**src/rtl/load_align_unit.sv**
```systemverilog
// Sequential load path: issues one or two aligned bus beats for a load and returns
// the little-endian, sign/zero-extended result to writeback over a valid/ready handshake.
module load_align_unit #(
  parameter int XLEN               = 32,
  parameter bit BUS_BIG_ENDIAN     = 1'b1,
  parameter bit SUPPORT_MISALIGNED = 1'b1
) (
  input  logic            clk,
  input  logic            rst,
  input  logic            req_valid,
  output logic            req_ready,
  input  logic [XLEN-1:0] req_addr,
  input  logic [2:0]      req_fn3,
  input  logic [4:0]      req_rd,
  output logic            mem_req_valid,
  input  logic            mem_req_ready,
  output logic [XLEN-1:0] mem_req_addr,
  input  logic            mem_rsp_valid,
  input  logic [XLEN-1:0] mem_rsp_data,
  output logic            wb_valid,
  input  logic            wb_ready,
  output logic [XLEN-1:0] wb_data,
  output logic [4:0]      wb_rd,
  output logic            wb_fault
);

  localparam int NB   = XLEN / 8;
  localparam int OFFW = $clog2(NB);

  typedef enum logic [2:0] {
    S_IDLE,
    S_REQ0,
    S_WAIT0,
    S_REQ1,
    S_WAIT1,
    S_DONE
  } state_e;

  state_e            state_q, state_d;
  logic [XLEN-1:0]   addr_q, addr_d;
  logic [2:0]        fn3_q, fn3_d;
  logic [4:0]        rd_q, rd_d;
  logic [XLEN-1:0]   beat0_q, beat0_d;
  logic [XLEN-1:0]   wb_data_q, wb_data_d;
  logic              wb_fault_q, wb_fault_d;

  logic              req_fault;
  logic              split;
  logic [OFFW-1:0]   cur_off;
  int                cur_bytes;
  logic [XLEN-1:0]   aligned_addr;
  logic [XLEN-1:0]   first_beat;
  logic [2*XLEN-1:0] buf_le;
  logic [2*XLEN-1:0] shifted;
  logic              sign_bit;
  logic [XLEN-1:0]   assembled;

  // Decode of the incoming request (fault) and of the latched one (split, offset).
  always_comb begin
    req_fault = ((req_fn3[1:0] == 2'd3) && (XLEN == 32)) ||
                (!SUPPORT_MISALIGNED &&
                 ((int'(req_addr[OFFW-1:0]) + (1 << req_fn3[1:0])) > NB));
    cur_off      = addr_q[OFFW-1:0];
    cur_bytes    = 1 << fn3_q[1:0];
    split        = (int'(cur_off) + cur_bytes) > NB;
    aligned_addr = {addr_q[XLEN-1:OFFW], {OFFW{1'b0}}};
  end

  // Byte buffer in little-endian order: beat0 bytes, then beat1 bytes. The beat
  // arriving now is beat0 in WAIT0 and beat1 in WAIT1.
  always_comb begin
    first_beat = (state_q == S_WAIT0) ? mem_rsp_data : beat0_q;
    buf_le     = '0;
    for (int k = 0; k < NB; k++) begin
      if (BUS_BIG_ENDIAN) begin
        buf_le[8*k +: 8]      = first_beat[XLEN-1-8*k -: 8];
        buf_le[8*(NB+k) +: 8] = mem_rsp_data[XLEN-1-8*k -: 8];
      end else begin
        buf_le[8*k +: 8]      = first_beat[8*k +: 8];
        buf_le[8*(NB+k) +: 8] = mem_rsp_data[8*k +: 8];
      end
    end
    shifted  = buf_le >> {cur_off, 3'b000};
    sign_bit = 1'b0;
    for (int i = 0; i < NB; i++) begin
      if (i == cur_bytes - 1) sign_bit = shifted[8*i+7];
    end
    assembled = '0;
    for (int b = 0; b < XLEN; b++) begin
      if (b < 8 * cur_bytes) assembled[b] = shifted[b];
      else                   assembled[b] = fn3_q[2] ? 1'b0 : sign_bit;
    end
  end

  // NOTE: every _d gets its hold value first so no path through the case leaves it
  // unassigned; that is what keeps this block free of inferred latches.
  always_comb begin
    state_d    = state_q;
    addr_d     = addr_q;
    fn3_d      = fn3_q;
    rd_d       = rd_q;
    beat0_d    = beat0_q;
    wb_data_d  = wb_data_q;
    wb_fault_d = wb_fault_q;
    case (state_q)
      S_IDLE: begin
        if (req_valid) begin
          addr_d = req_addr;
          fn3_d  = req_fn3;
          rd_d   = req_rd;
          if (req_fault) begin
            state_d    = S_DONE;
            wb_fault_d = 1'b1;
            wb_data_d  = '0;
          end else begin
            state_d    = S_REQ0;
            wb_fault_d = 1'b0;
          end
        end
      end
      S_REQ0: if (mem_req_ready) state_d = S_WAIT0;
      S_WAIT0: begin
        if (mem_rsp_valid) begin
          beat0_d = mem_rsp_data;
          if (split) begin
            state_d = S_REQ1;
          end else begin
            state_d   = S_DONE;
            wb_data_d = assembled;
          end
        end
      end
      S_REQ1: if (mem_req_ready) state_d = S_WAIT1;
      S_WAIT1: begin
        if (mem_rsp_valid) begin
          state_d   = S_DONE;
          wb_data_d = assembled;
        end
      end
      S_DONE: begin
        if (wb_ready) begin
          state_d    = S_IDLE;
          wb_fault_d = 1'b0;
        end
      end
      default: state_d = S_IDLE;
    endcase
  end

  // NOTE: state registers use non-blocking assignments so every flop samples the
  // pre-edge value of the others, independent of statement order.
  always_ff @(posedge clk or posedge rst) begin
    if (rst) begin
      state_q    <= S_IDLE;
      addr_q     <= '0;
      fn3_q      <= '0;
      rd_q       <= '0;
      beat0_q    <= '0;
      wb_data_q  <= '0;
      wb_fault_q <= 1'b0;
    end else begin
      state_q    <= state_d;
      addr_q     <= addr_d;
      fn3_q      <= fn3_d;
      rd_q       <= rd_d;
      beat0_q    <= beat0_d;
      wb_data_q  <= wb_data_d;
      wb_fault_q <= wb_fault_d;
    end
  end

  always_comb begin
    req_ready     = (state_q == S_IDLE);
    mem_req_valid = (state_q == S_REQ0) || (state_q == S_REQ1);
    mem_req_addr  = '0;
    if (state_q == S_REQ0) mem_req_addr = aligned_addr;
    if (state_q == S_REQ1) mem_req_addr = aligned_addr + XLEN'(NB);
    wb_valid      = (state_q == S_DONE);
    wb_data       = wb_data_q;
    wb_rd         = rd_q;
    wb_fault      = wb_fault_q;
  end

endmodule
```
**config.mk**
```make
export PLATFORM = ihp-sg13g2
export DESIGN_NAME = load_align_unit
export DESIGN_NICKNAME = d
export VERILOG_FILES = /design/src/rtl/load_align_unit.sv
export SDC_FILE = /design/constraint.sdc
export NUM_CORES = 1
export LEC_CHECK = 0
export BUFFER_PORTS_ARGS = -buffer_cell sg13g2_buf_2
export CAP_MARGIN = 20
export CORE_MARGIN = 20
export CORE_UTILIZATION = 35
export CTS_CLUSTER_DIAMETER = 40
export DETAILED_ROUTE_END_ITERATION = 8
export PLACE_DENSITY = 0.58
export SLEW_MARGIN = 15
export SYNTH_ARGS = -nofsm -noshare
export SYNTH_HDL_FRONTEND = slang
export SYNTH_SLANG_ARGS = --single-unit
export TNS_END_PERCENT = 20
```
**constraint.sdc**
```tcl
create_clock -name clk -period 6.55 [get_ports clk]
set_clock_uncertainty 0.15 [all_clocks]
set_input_delay 0.655 -clock clk [delete_from_list [all_inputs] [get_ports clk]]
set_output_delay 0.655 -clock clk [all_outputs]
set_load 0.005 [all_outputs]
```
==> metrics, run 1 <==
critical path, cell by cell=and4_1, nand4_1, nor4_2, and4_1, nand4_1, a21oi_1, buf_2; core footprint=around 31000 um2; GRT overflow=0; GPL Wtd Cong=roughly 0.56; CTS Buf Count=17; CP bufs+invs=1; CTS H-Tree Depth=4; Reg2Reg Setup Slack=between 4000 and 5000 ps; Total GRT Usage=around 6.7%; vias in the first global route=a little over 5000; Avg WL per Cell=roughly 33 um; crit path max-delay cell type=nor4_2; final instance area=approximately 13000 um2; clk buf depth=2; status=finished with violations; Clk Latency, worst-skew pair=~300 ps; DR iter-0 viols=roughly 150; Pre-Repair DR Iteration Count=4; diode count=0; ratio of cells with drive above 1 in the final layout=between 20% and 30%; WP depth=7; global-route wire length before repair=36500 um; setup TNS=0 ps; die area=48000 um2; Post-CTS Hold Fix Bufs=0; Reg2Reg Depth=9; clk sinks=between 100 and 150; arrival time worst endpoint=around 2100 ps; Clk pin slew, worst setup/hold paths=about 30 ps; dpl cell area=approximately 13000 um2; # DRC=0; initial antenna violation count=0; largest stage delay on the critical path=between 400 and 500 ps; nets=~810; Mapped Area=about 11000 um2; Ys Warns=1; flops & latches, synth=around 110; DR vias/cell=roughly 6.5; RSZ-0062 raised after global routing=false; Fin. Hold Viols=0; r2r endpoint=wb_data[18]; Tightest Pin Transition=between 400 and 500 ps; Area contributors post-synth=dfrbpq_1, mux2_1, mux4_1; final worst path period need=2920 ps; critical path type=reg2out; Clock Root Buffer=buf_8; Seq/Total Area, Yosys=roughly 47%; library cells used by synthesis=30; post-CTS setup repair buffer count=0; Max VDD drop=2150 uV; Pwr per Cell Area=240 nW/um2; Detailed Route WL=~24000 um; Syn-to-layout area delta=19.1%; Die W=~220 um; hold depth=2; fin crit share=roughly 45%; Commonest cells post-synth=dfrbpq_1, mux2_1, buf_1; Worst Path Required=around 5700 ps; routed via count=roughly 4700; max-fanout violation count=1; Std-Cell Rows=between 40 and 50; Final Setup Violations=0; pin count of the biggest net entering global routing=17; Die Height=roughly 220 um; Leakage Power=~1.2 uW; peak fanout along the critical path=8; ANT nets after route=0; Hold Crit Endpoint=beat0_q[7]; crit-path leading delay family=simple AND/OR/NAND/NOR gates; count leader, synth=dfrbpq_1; Syn Area/Cell=about 20 um2; effective utilization at floorplan=36.1%; HP Class=reg2reg; cell taking the most area after synthesis=dfrbpq_1; I/O pin total=around 150; synthesized instance count=roughly 550; Post-synth top flop=dfrbpq_1; post-DP HPWL=around 20000 um; tap cells=0; beginning of the worst hold path=beat0_q[7]; Startpoint Class=flop; number of fill cells in the layout=about 1800; critical path capture point type=output port; Maximum Capacitance Violations=0; post_cts resized=0; R2R Path Start=state_q[1]; Slew Limit Fails=0; TritonCTS clock tree=built; failing checks=fanout limit; post-synth top area share=47.2%; Port-buffer cells=~150; Max Fclk=roughly 340 MHz; Slew Limit Headroom=between 80% and 90%
state kept, by name, summed over array words and instances (netlist names):
register	cells
fn3_q	3
wb_rd	5
wb_data	32
beat0_q	32
addr_q	32
wb_fault	1
state_q	3
metrics by stage:
stage	cells	util (%)	power [uW]	setup slack (ps)	hold slack, ps
floorplan	552	-	2300	3680	124
global placement	710	40.6	2630	3980	137
detailed placement	710	40.6	2660	3920	143
CTS	731	43.1	3230	3620	152
global route	731	43.1	3380	3450	171
finish	731	43.1	3200	3630	151
cells by family after synthesis:
logic type	count (synthesis)	synth area share, %
multiplexers	137	27.7
other	1	0.0647
flip-flops	108	47.2
AO/OA/AOI/OAI	81	7.01
XOR/XNOR	27	3.49
buffers and inverters	69	4.58
AND/OR/NAND/NOR	128	10.0
where the power goes:
part           switching, uW  internal [uW]  total [uW]
Clock                    193            368         562
Combinational            486            667        1150
Sequential               168           1320        1490
cells in the final DEF (no fill, tap or decap), types with 3 or more instances in the layout:
| cell | netlist | routed |
|---|---|---|
| mux2_1 | 106 | 106 |
| a22oi_1 | 25 | 25 |
| and4_1 | 4 | 4 |
| xnor2_1 | 8 | 8 |
| o21ai_1 | 24 | 24 |
| a21oi_1 | 30 | 30 |
| buf_2 | 7 | 148 |
| buf_1 | 42 | 61 |
| nand4_1 | 9 | 9 |
| nand2b_1 | 3 | 3 |
| xor2_1 | 19 | 19 |
| and2_1 | 19 | 19 |
| nor2b_1 | 3 | 3 |
| nand2_1 | 33 | 33 |
| and3_1 | 3 | 3 |
| buf_16 | 0 | 16 |
| dfrbpq_1 | 108 | 108 |
| inv_1 | 18 | 22 |
| nand3_1 | 10 | 10 |
| mux4_1 | 31 | 31 |
| nor2_1 | 34 | 34 |
metal layers:
metal	vias to the layer above	routed length (um)	track usage, %
Metal1	2453	-	-
Metal5	-	0	0
Metal4	0	233	0
Metal3	58	11300	11.2
Metal2	2234	12700	16.1
cell type report:
type | instances | area, um2 | area share [%]
multi-input cells | 373 | 5410 | 40.5
tie cells | 2 | 14.5 | 0.109
clock inverters | 4 | 21.8 | 0.163
clock buffers | 17 | 749 | 5.61
repair buffers | 209 | 1790 | 13.4
inverters | 18 | 98.0 | 0.733
flip-flops and latches | 108 | 5290 | 39.6
worst max path at each step:
stage | start | to | slack (ps)
after floorplan | rst | addr_q[0] | 3680
after global placement | rst | beat0_q[23] | 3980
after detailed placement | rst | addr_q[0] | 3920
after CTS | state_q[1] | mem_req_addr[31] | 3620
after global routing | state_q[1] | mem_req_addr[31] | 3450
final | addr_q[2] | mem_req_addr[31] | 3630
tightest hold or removal path, delay by kind of cell, from the launching register on:
kind,cells,cell delay (ps)
and+or+nand+nor,1,40
AOI/OAI and AO/OA,1,40
DFF,1,190
Note: power is estimated with default switching activity, not from simulation.
==> run 2, diff against run 1 <==
--- a/config.mk
+++ b/config.mk
@@ -11,7 +11,7 @@
 export CORE_UTILIZATION = 35
 export CTS_CLUSTER_DIAMETER = 40
 export DETAILED_ROUTE_END_ITERATION = 8
-export PLACE_DENSITY = 0.58
+export PLACE_DENSITY = 0.6
 export SLEW_MARGIN = 15
 export SYNTH_ARGS = -nofsm -noshare
 export SYNTH_HDL_FRONTEND = slang
==> constraint.sdc (replaced) <==
create_clock -name clk -period 2.5 [get_ports clk]
set_clock_uncertainty 0.15 [all_clocks]
set_input_delay 0.25 -clock clk [delete_from_list [all_inputs] [get_ports clk]]
set_output_delay 0.25 -clock clk [all_outputs]
set_load 0.005 [all_outputs]
==> metrics, run 2 (synthesis results as in run 1) <==
peak fanout along the critical path=7 (-1); die area=48000 um2 (unchanged); final worst path period need=approximately 2300 ps; Max VDD drop=7770 uV (+260%); Slew Limit Headroom=86.0% (+2.0 points); HP Class=in2reg; Worst Path Required=2100 ps (-3640 ps); Detailed Route WL=25400 um (+4.9%); critical path capture point type=output port; commonest non-fill, non-tap cell in the layout=buf_2; Startpoint Class=flop; Final Setup Violations=0 (unchanged); Power Total=8490 uW (+160%); critical path, cell by cell=and4_1, nand4_1, nor4_2, buf_1, nand4_1, xor2_1, nor2_1, buf_2; Clock Root Buffer=buf_8; post-place setup slack=389 ps (-3530 ps); dpl cell area=12700 um2 (+0.71%); nets=867 (+7.4%); # DRC=0 (unchanged); fin crit share=92.9%; GRT overflow=0 (unchanged); Slew Limit Fails=0 (unchanged); Avg WL per Cell=32.1 um (-3.0%); CP most frequent cell=nand4_1; initial antenna violation count=0 (unchanged); post-CTS setup repair buffer count=0 (unchanged); ratio of cells with drive above 1 in the final layout=22.3% (-0.60 points); Syn-to-layout area delta=27.2%; final instance area=14300 um2 (+6.8%); diode count=0 (unchanged); vias in the first global route=5436 (+4.9%); multi-input logic area=5410 um2 (unchanged); core footprint=31000 um2 (unchanged); fin util=46.0% (+2.9 points); clk buf depth=2 (unchanged); post-DP HPWL=20400 um (+2.2%); arrival time worst endpoint=1920 ps (-190 ps); Reg area=5290 um2 (unchanged); max-fanout violation count=1 (unchanged); DR iter-0 viols=145 (-5.8%); failing checks=fanout limit; routed via count=4976 (+4.9%); Post-CTS Hold Fix Bufs=49 (+49); RSZ-0062 raised after global routing=false; I/O pin total=151 (unchanged); most frequent cells in the layout=buf_2, dfrbpq_1, mux2_1; Clk Latency, worst-skew pair=300 ps (about the same); pin count of the biggest net entering global routing=17 (unchanged); Pwr per Cell Area=595 nW/um2 (+150%); CTS H-Tree Depth=4 (unchanged); effective utilization at floorplan=36.1% (unchanged); global-route wire length before repair=38500 um (+5.5%); Max Fclk=430 MHz; GPL Wtd Cong=0.559 (+0.11%); Die Height=219 um (unchanged); CTS Buf Count=17 (unchanged); Clk pin slew, worst setup/hold paths=30 ps (about the same); Port-buffer cells=148 (unchanged); DR vias/cell=6.29 (-3.1%); Die W=219 um (unchanged); Maximum Capacitance Violations=0 (unchanged); post-route setup slack=176 ps (-3460 ps); Tightest Pin Transition=352 ps (-50.6 ps); setup TNS=0 ps (unchanged); Std-Cell Rows=46 (unchanged); number of fill cells in the layout=1811 (-1.1%); ANT nets after route=0 (unchanged); status=finished with violations; CP bufs+invs=2 (+1); Total GRT Usage=7.06% (+0.35 points); Leakage Power=1.15 uW (-3.8%); Pre-Repair DR Iteration Count=4 (unchanged); tap cells=0 (unchanged); post_cts resized=0 (unchanged); crit path max-delay cell type=nand4_1; critical path type=reg2out; largest stage delay on the critical path=280 ps (-130 ps); crit-path leading delay family=simple AND/OR/NAND/NOR gates; clk sinks=108 (unchanged); Fin. Hold Viols=0 (unchanged); TritonCTS clock tree=built
[run 2: cell types whose count changed in the layout (fill, tap and decap cells not counted), sizes merged]
cell	change
buf	+10
dlygate4sd3	+50
[run 2: final timing paths]
kind | slack, ps | cells after the start | endpoint | from
worst min-delay path | 20 | 2 | beat0_q[19] | mem_rsp_data[19]
min in group asynchronous | 300 | 3 | addr_q[13] | rst
max in group asynchronous | 1380 | 5 | beat0_q[29] | rst
worst min register to register | 160 | 2 | wb_fault | wb_fault
worst max register to register | 370 | 9 | wb_data[17] | state_q[1]
worst max-delay path | 180 | 8 | mem_req_addr[26] | state_q[1]
[run 2: metal layers]
metal	wire length [um]	GRT usage (%)
Metal5	0	0
Metal2	13400	17.8
Metal3	11400	11.0
Metal4	595	0.211
[run 2: area by class of cell]
cell class | instances | area share, %
Multi-Input combinational cell | 373 | 37.9
Sequential cell | 108 | 37.1
Timing Repair Buffer | 269 | 18.9
Clock buffer | 17 | 5.25
Inverter | 18 | 0.686
Clock inverter | 4 | 0.153
Tie cell | 2 | 0.102
[run 2: power breakdown]
part           switching [uW]  internal [uW]
Combinational            1300           1810
Clock                     511            963
Sequential                449           3460
[run 2: per-stage QoR]
stage,hold slack (ps),cells
after detailed placement,155,720
after floorplan,124,552
after global placement,150,719
final,20.4,791
after CTS,0.285,790
after global routing,3.69,791
==> run 3, diff against run 2 <==
--- a/config.mk
+++ b/config.mk
@@ -5,13 +5,13 @@
 export SDC_FILE = /design/constraint.sdc
 export NUM_CORES = 1
 export LEC_CHECK = 0
-export BUFFER_PORTS_ARGS = -buffer_cell sg13g2_buf_2
 export CAP_MARGIN = 20
 export CORE_MARGIN = 20
-export CORE_UTILIZATION = 35
+export CORE_UTILIZATION = 30
 export CTS_CLUSTER_DIAMETER = 40
 export DETAILED_ROUTE_END_ITERATION = 8
-export PLACE_DENSITY = 0.6
+export DONT_BUFFER_PORTS = 1
+export PLACE_DENSITY = 0.48
 export SLEW_MARGIN = 15
 export SYNTH_ARGS = -nofsm -noshare
 export SYNTH_HDL_FRONTEND = slang
==> metrics, run 3 (synthesis results as in run 1) <==
status=finished with violations; failing checks=fanout limit; initial antenna violation count=0 (unchanged); post-place setup slack=399 ps (+9.94 ps); # DRC=0 (unchanged); tap cells=0 (unchanged); TritonCTS clock tree=built; sw power=2180 uW (-3.5%); pin count of the biggest net entering global routing=17 (unchanged); most frequent cells in the layout=dfrbpq_1, mux2_1, dlygate4sd3_1; critical path capture point type=output port; Startpoint Class=flop; effective utilization at floorplan=30.8% (-5.4 points); Metal3 WL=12300 um (+8.2%); Metal2 Wirelength=13400 um (about the same); Slew Limit Headroom=86.5% (+0.53 points); Max Fclk=441 MHz (+2.6%); Die Height=233 um (+6.5%); clk buf depth=2 (unchanged); Fin. Hold Viols=0 (unchanged); CTS Buf Count=17 (unchanged); GPL Wtd Cong=0.545 (-2.4%); ANT nets after route=0 (unchanged); Clock Root Buffer=buf_8; Pre-Repair DR Iteration Count=4 (unchanged); arrival time worst endpoint=1870 ps (-50 ps); internal power=5990 uW (-3.9%); Metal4 wire length=339 um (-43%); Max VDD drop=4120 uV (-47%); HP Class=in2reg; ratio of cells with drive above 1 in the final layout=4.06% (-18 points); R2R Path Start=state_q[1]; commonest non-fill, non-tap cell in the layout=dfrbpq_1; Port-buffer cells=0 (-100%); setup TNS=0 ps (unchanged); Syn-to-layout area delta=18.9%; Slew Limit Fails=0 (unchanged); Maximum Capacitance Violations=0 (unchanged); fin util=36.6% (-9.4 points); beginning of the worst hold path=req_fn3[0]; Worst Path Required=2100 ps (about the same); combinational power share=33.1% (-3.5 points); Pwr per Cell Area=612 nW/um2 (+3.0%); routed via count=4498 (-9.6%); switch share=26.7% (+0.080 points); fin crit share=90.6% (-2.3 points); peak fanout along the critical path=7 (unchanged); Avg WL per Cell=39.3 um (+22%); DR iter-0 viols=204 (+41%); DR vias/cell=6.76 (+7.5%); core footprint=36500 um2 (+17%); GRT overflow=0 (unchanged); nets=741 (-15%); CTS H-Tree Depth=4 (unchanged); Worst Hold Slack=33.3 ps (+12.9 ps); vias in the first global route=4865 (-11%); critical path type=reg2out; clk sinks=108 (unchanged); Final Setup Violations=0 (unchanged); Leakage Power=1.54 uW (+34%); post-route setup slack=234 ps (+58.0 ps); die area=54500 um2 (+14%); global-route wire length before repair=38300 um (-0.60%); Reg2Reg Setup Slack=380 ps (about the same); Total GRT Usage=6.38% (-0.68 points); Std-Cell Rows=50 (+8.7%); I/O pin total=151 (unchanged); Die W=233 um (+6.5%); Tightest Pin Transition=339 ps (-13.4 ps); diode count=0 (unchanged); Detailed Route WL=26100 um (+2.7%); post-DP HPWL=20600 um (+1.0%); max-fanout violation count=1 (unchanged); Crit. Startpoint=state_q[1]; clock power share=18.1% (+0.7 points); final worst path period need=2270 ps (-58.0 ps); post_cts resized=0 (unchanged); Clk Latency, worst-skew pair=310 ps (about the same); Clk pin slew, worst setup/hold paths=30 ps (about the same); Flop pwr share=48.8% (+2.8 points); RSZ-0062 raised after global routing=false
run 3: cell types whose count changed in the layout (fill, tap and decap cells not counted), sizes merged:
cell         change
dlygate4sd3     +26
buf            -152
run 3: metrics by stage:
| step | cells | area, um2 | power [uW] |
|---|---|---|---|
| 2_1_floorplan | 552 | 11200 | 6020 |
| 5_1_grt | 665 | 13300 | 8620 |
| 6_report | 665 | 13300 | 8170 |
| 4_1_cts | 663 | 13300 | 8250 |
| 3_3_place_gp | 566 | 11300 | 6610 |
| 3_5_place_dp | 566 | 11300 | 6650 |
run 3: power groups by stage:
stage	Sequential (uW)	Clock, uW	Combinational (uW)
after floorplan	3750	0	2280
after global placement	4010	0	2600
after detailed placement	4030	0	2620
after CTS	4010	1510	2720
after global routing	4090	1580	2960
final	3980	1480	2700
run 3: layout make-up:
cell class                 instances  area (um2)
clock buffer                      17         749
sequential                       108        5290
timing repair buffer             143        1750
multi-input combinational        373        5410
inverter                          18        98.0
fill                            2248       23100
tie                                2        14.5
clock inverter                     4        21.8
run 3: layer usage:
layer	global-route usage [%]	vias to the layer above	share of wire, %
Metal3	10.8	56	47
Metal2	15.2	2121	51
Metal4	0	0	1.3
Metal1	-	2321	-
Metal5	0	-	0
run 3: critical path: stages (launching register included):
cell and delay, ps:
dfrbpq_1 250, and4_1 270, nand4_1 150, buf_4 110, nor4_2 150, buf_1 200, nand4_1 180, xor2_1 130
nor2_1 110
run 3: final timing paths:
| check | to | cells after the start |
|---|---|---|
| worst max-delay path | mem_req_addr[26] | 8 |
| worst min-delay path | state_q[2] | 4 |
| worst max register to register | wb_data[24] | 9 |
| worst min register to register | beat0_q[27] | 1 |
| max in group asynchronous | addr_q[12] | 4 |
| min in group asynchronous | wb_data[10] | 2 |
run 3: repair_timing:
| action | in CTS | in global routing |
|---|---|---|
| setup endpoints to repair | 0 | 5 |
| endpoints found under the hold margin | 75 | 0 |
| setup buffers | 0 | 2 |
| hold buffers | 76 | 0 |
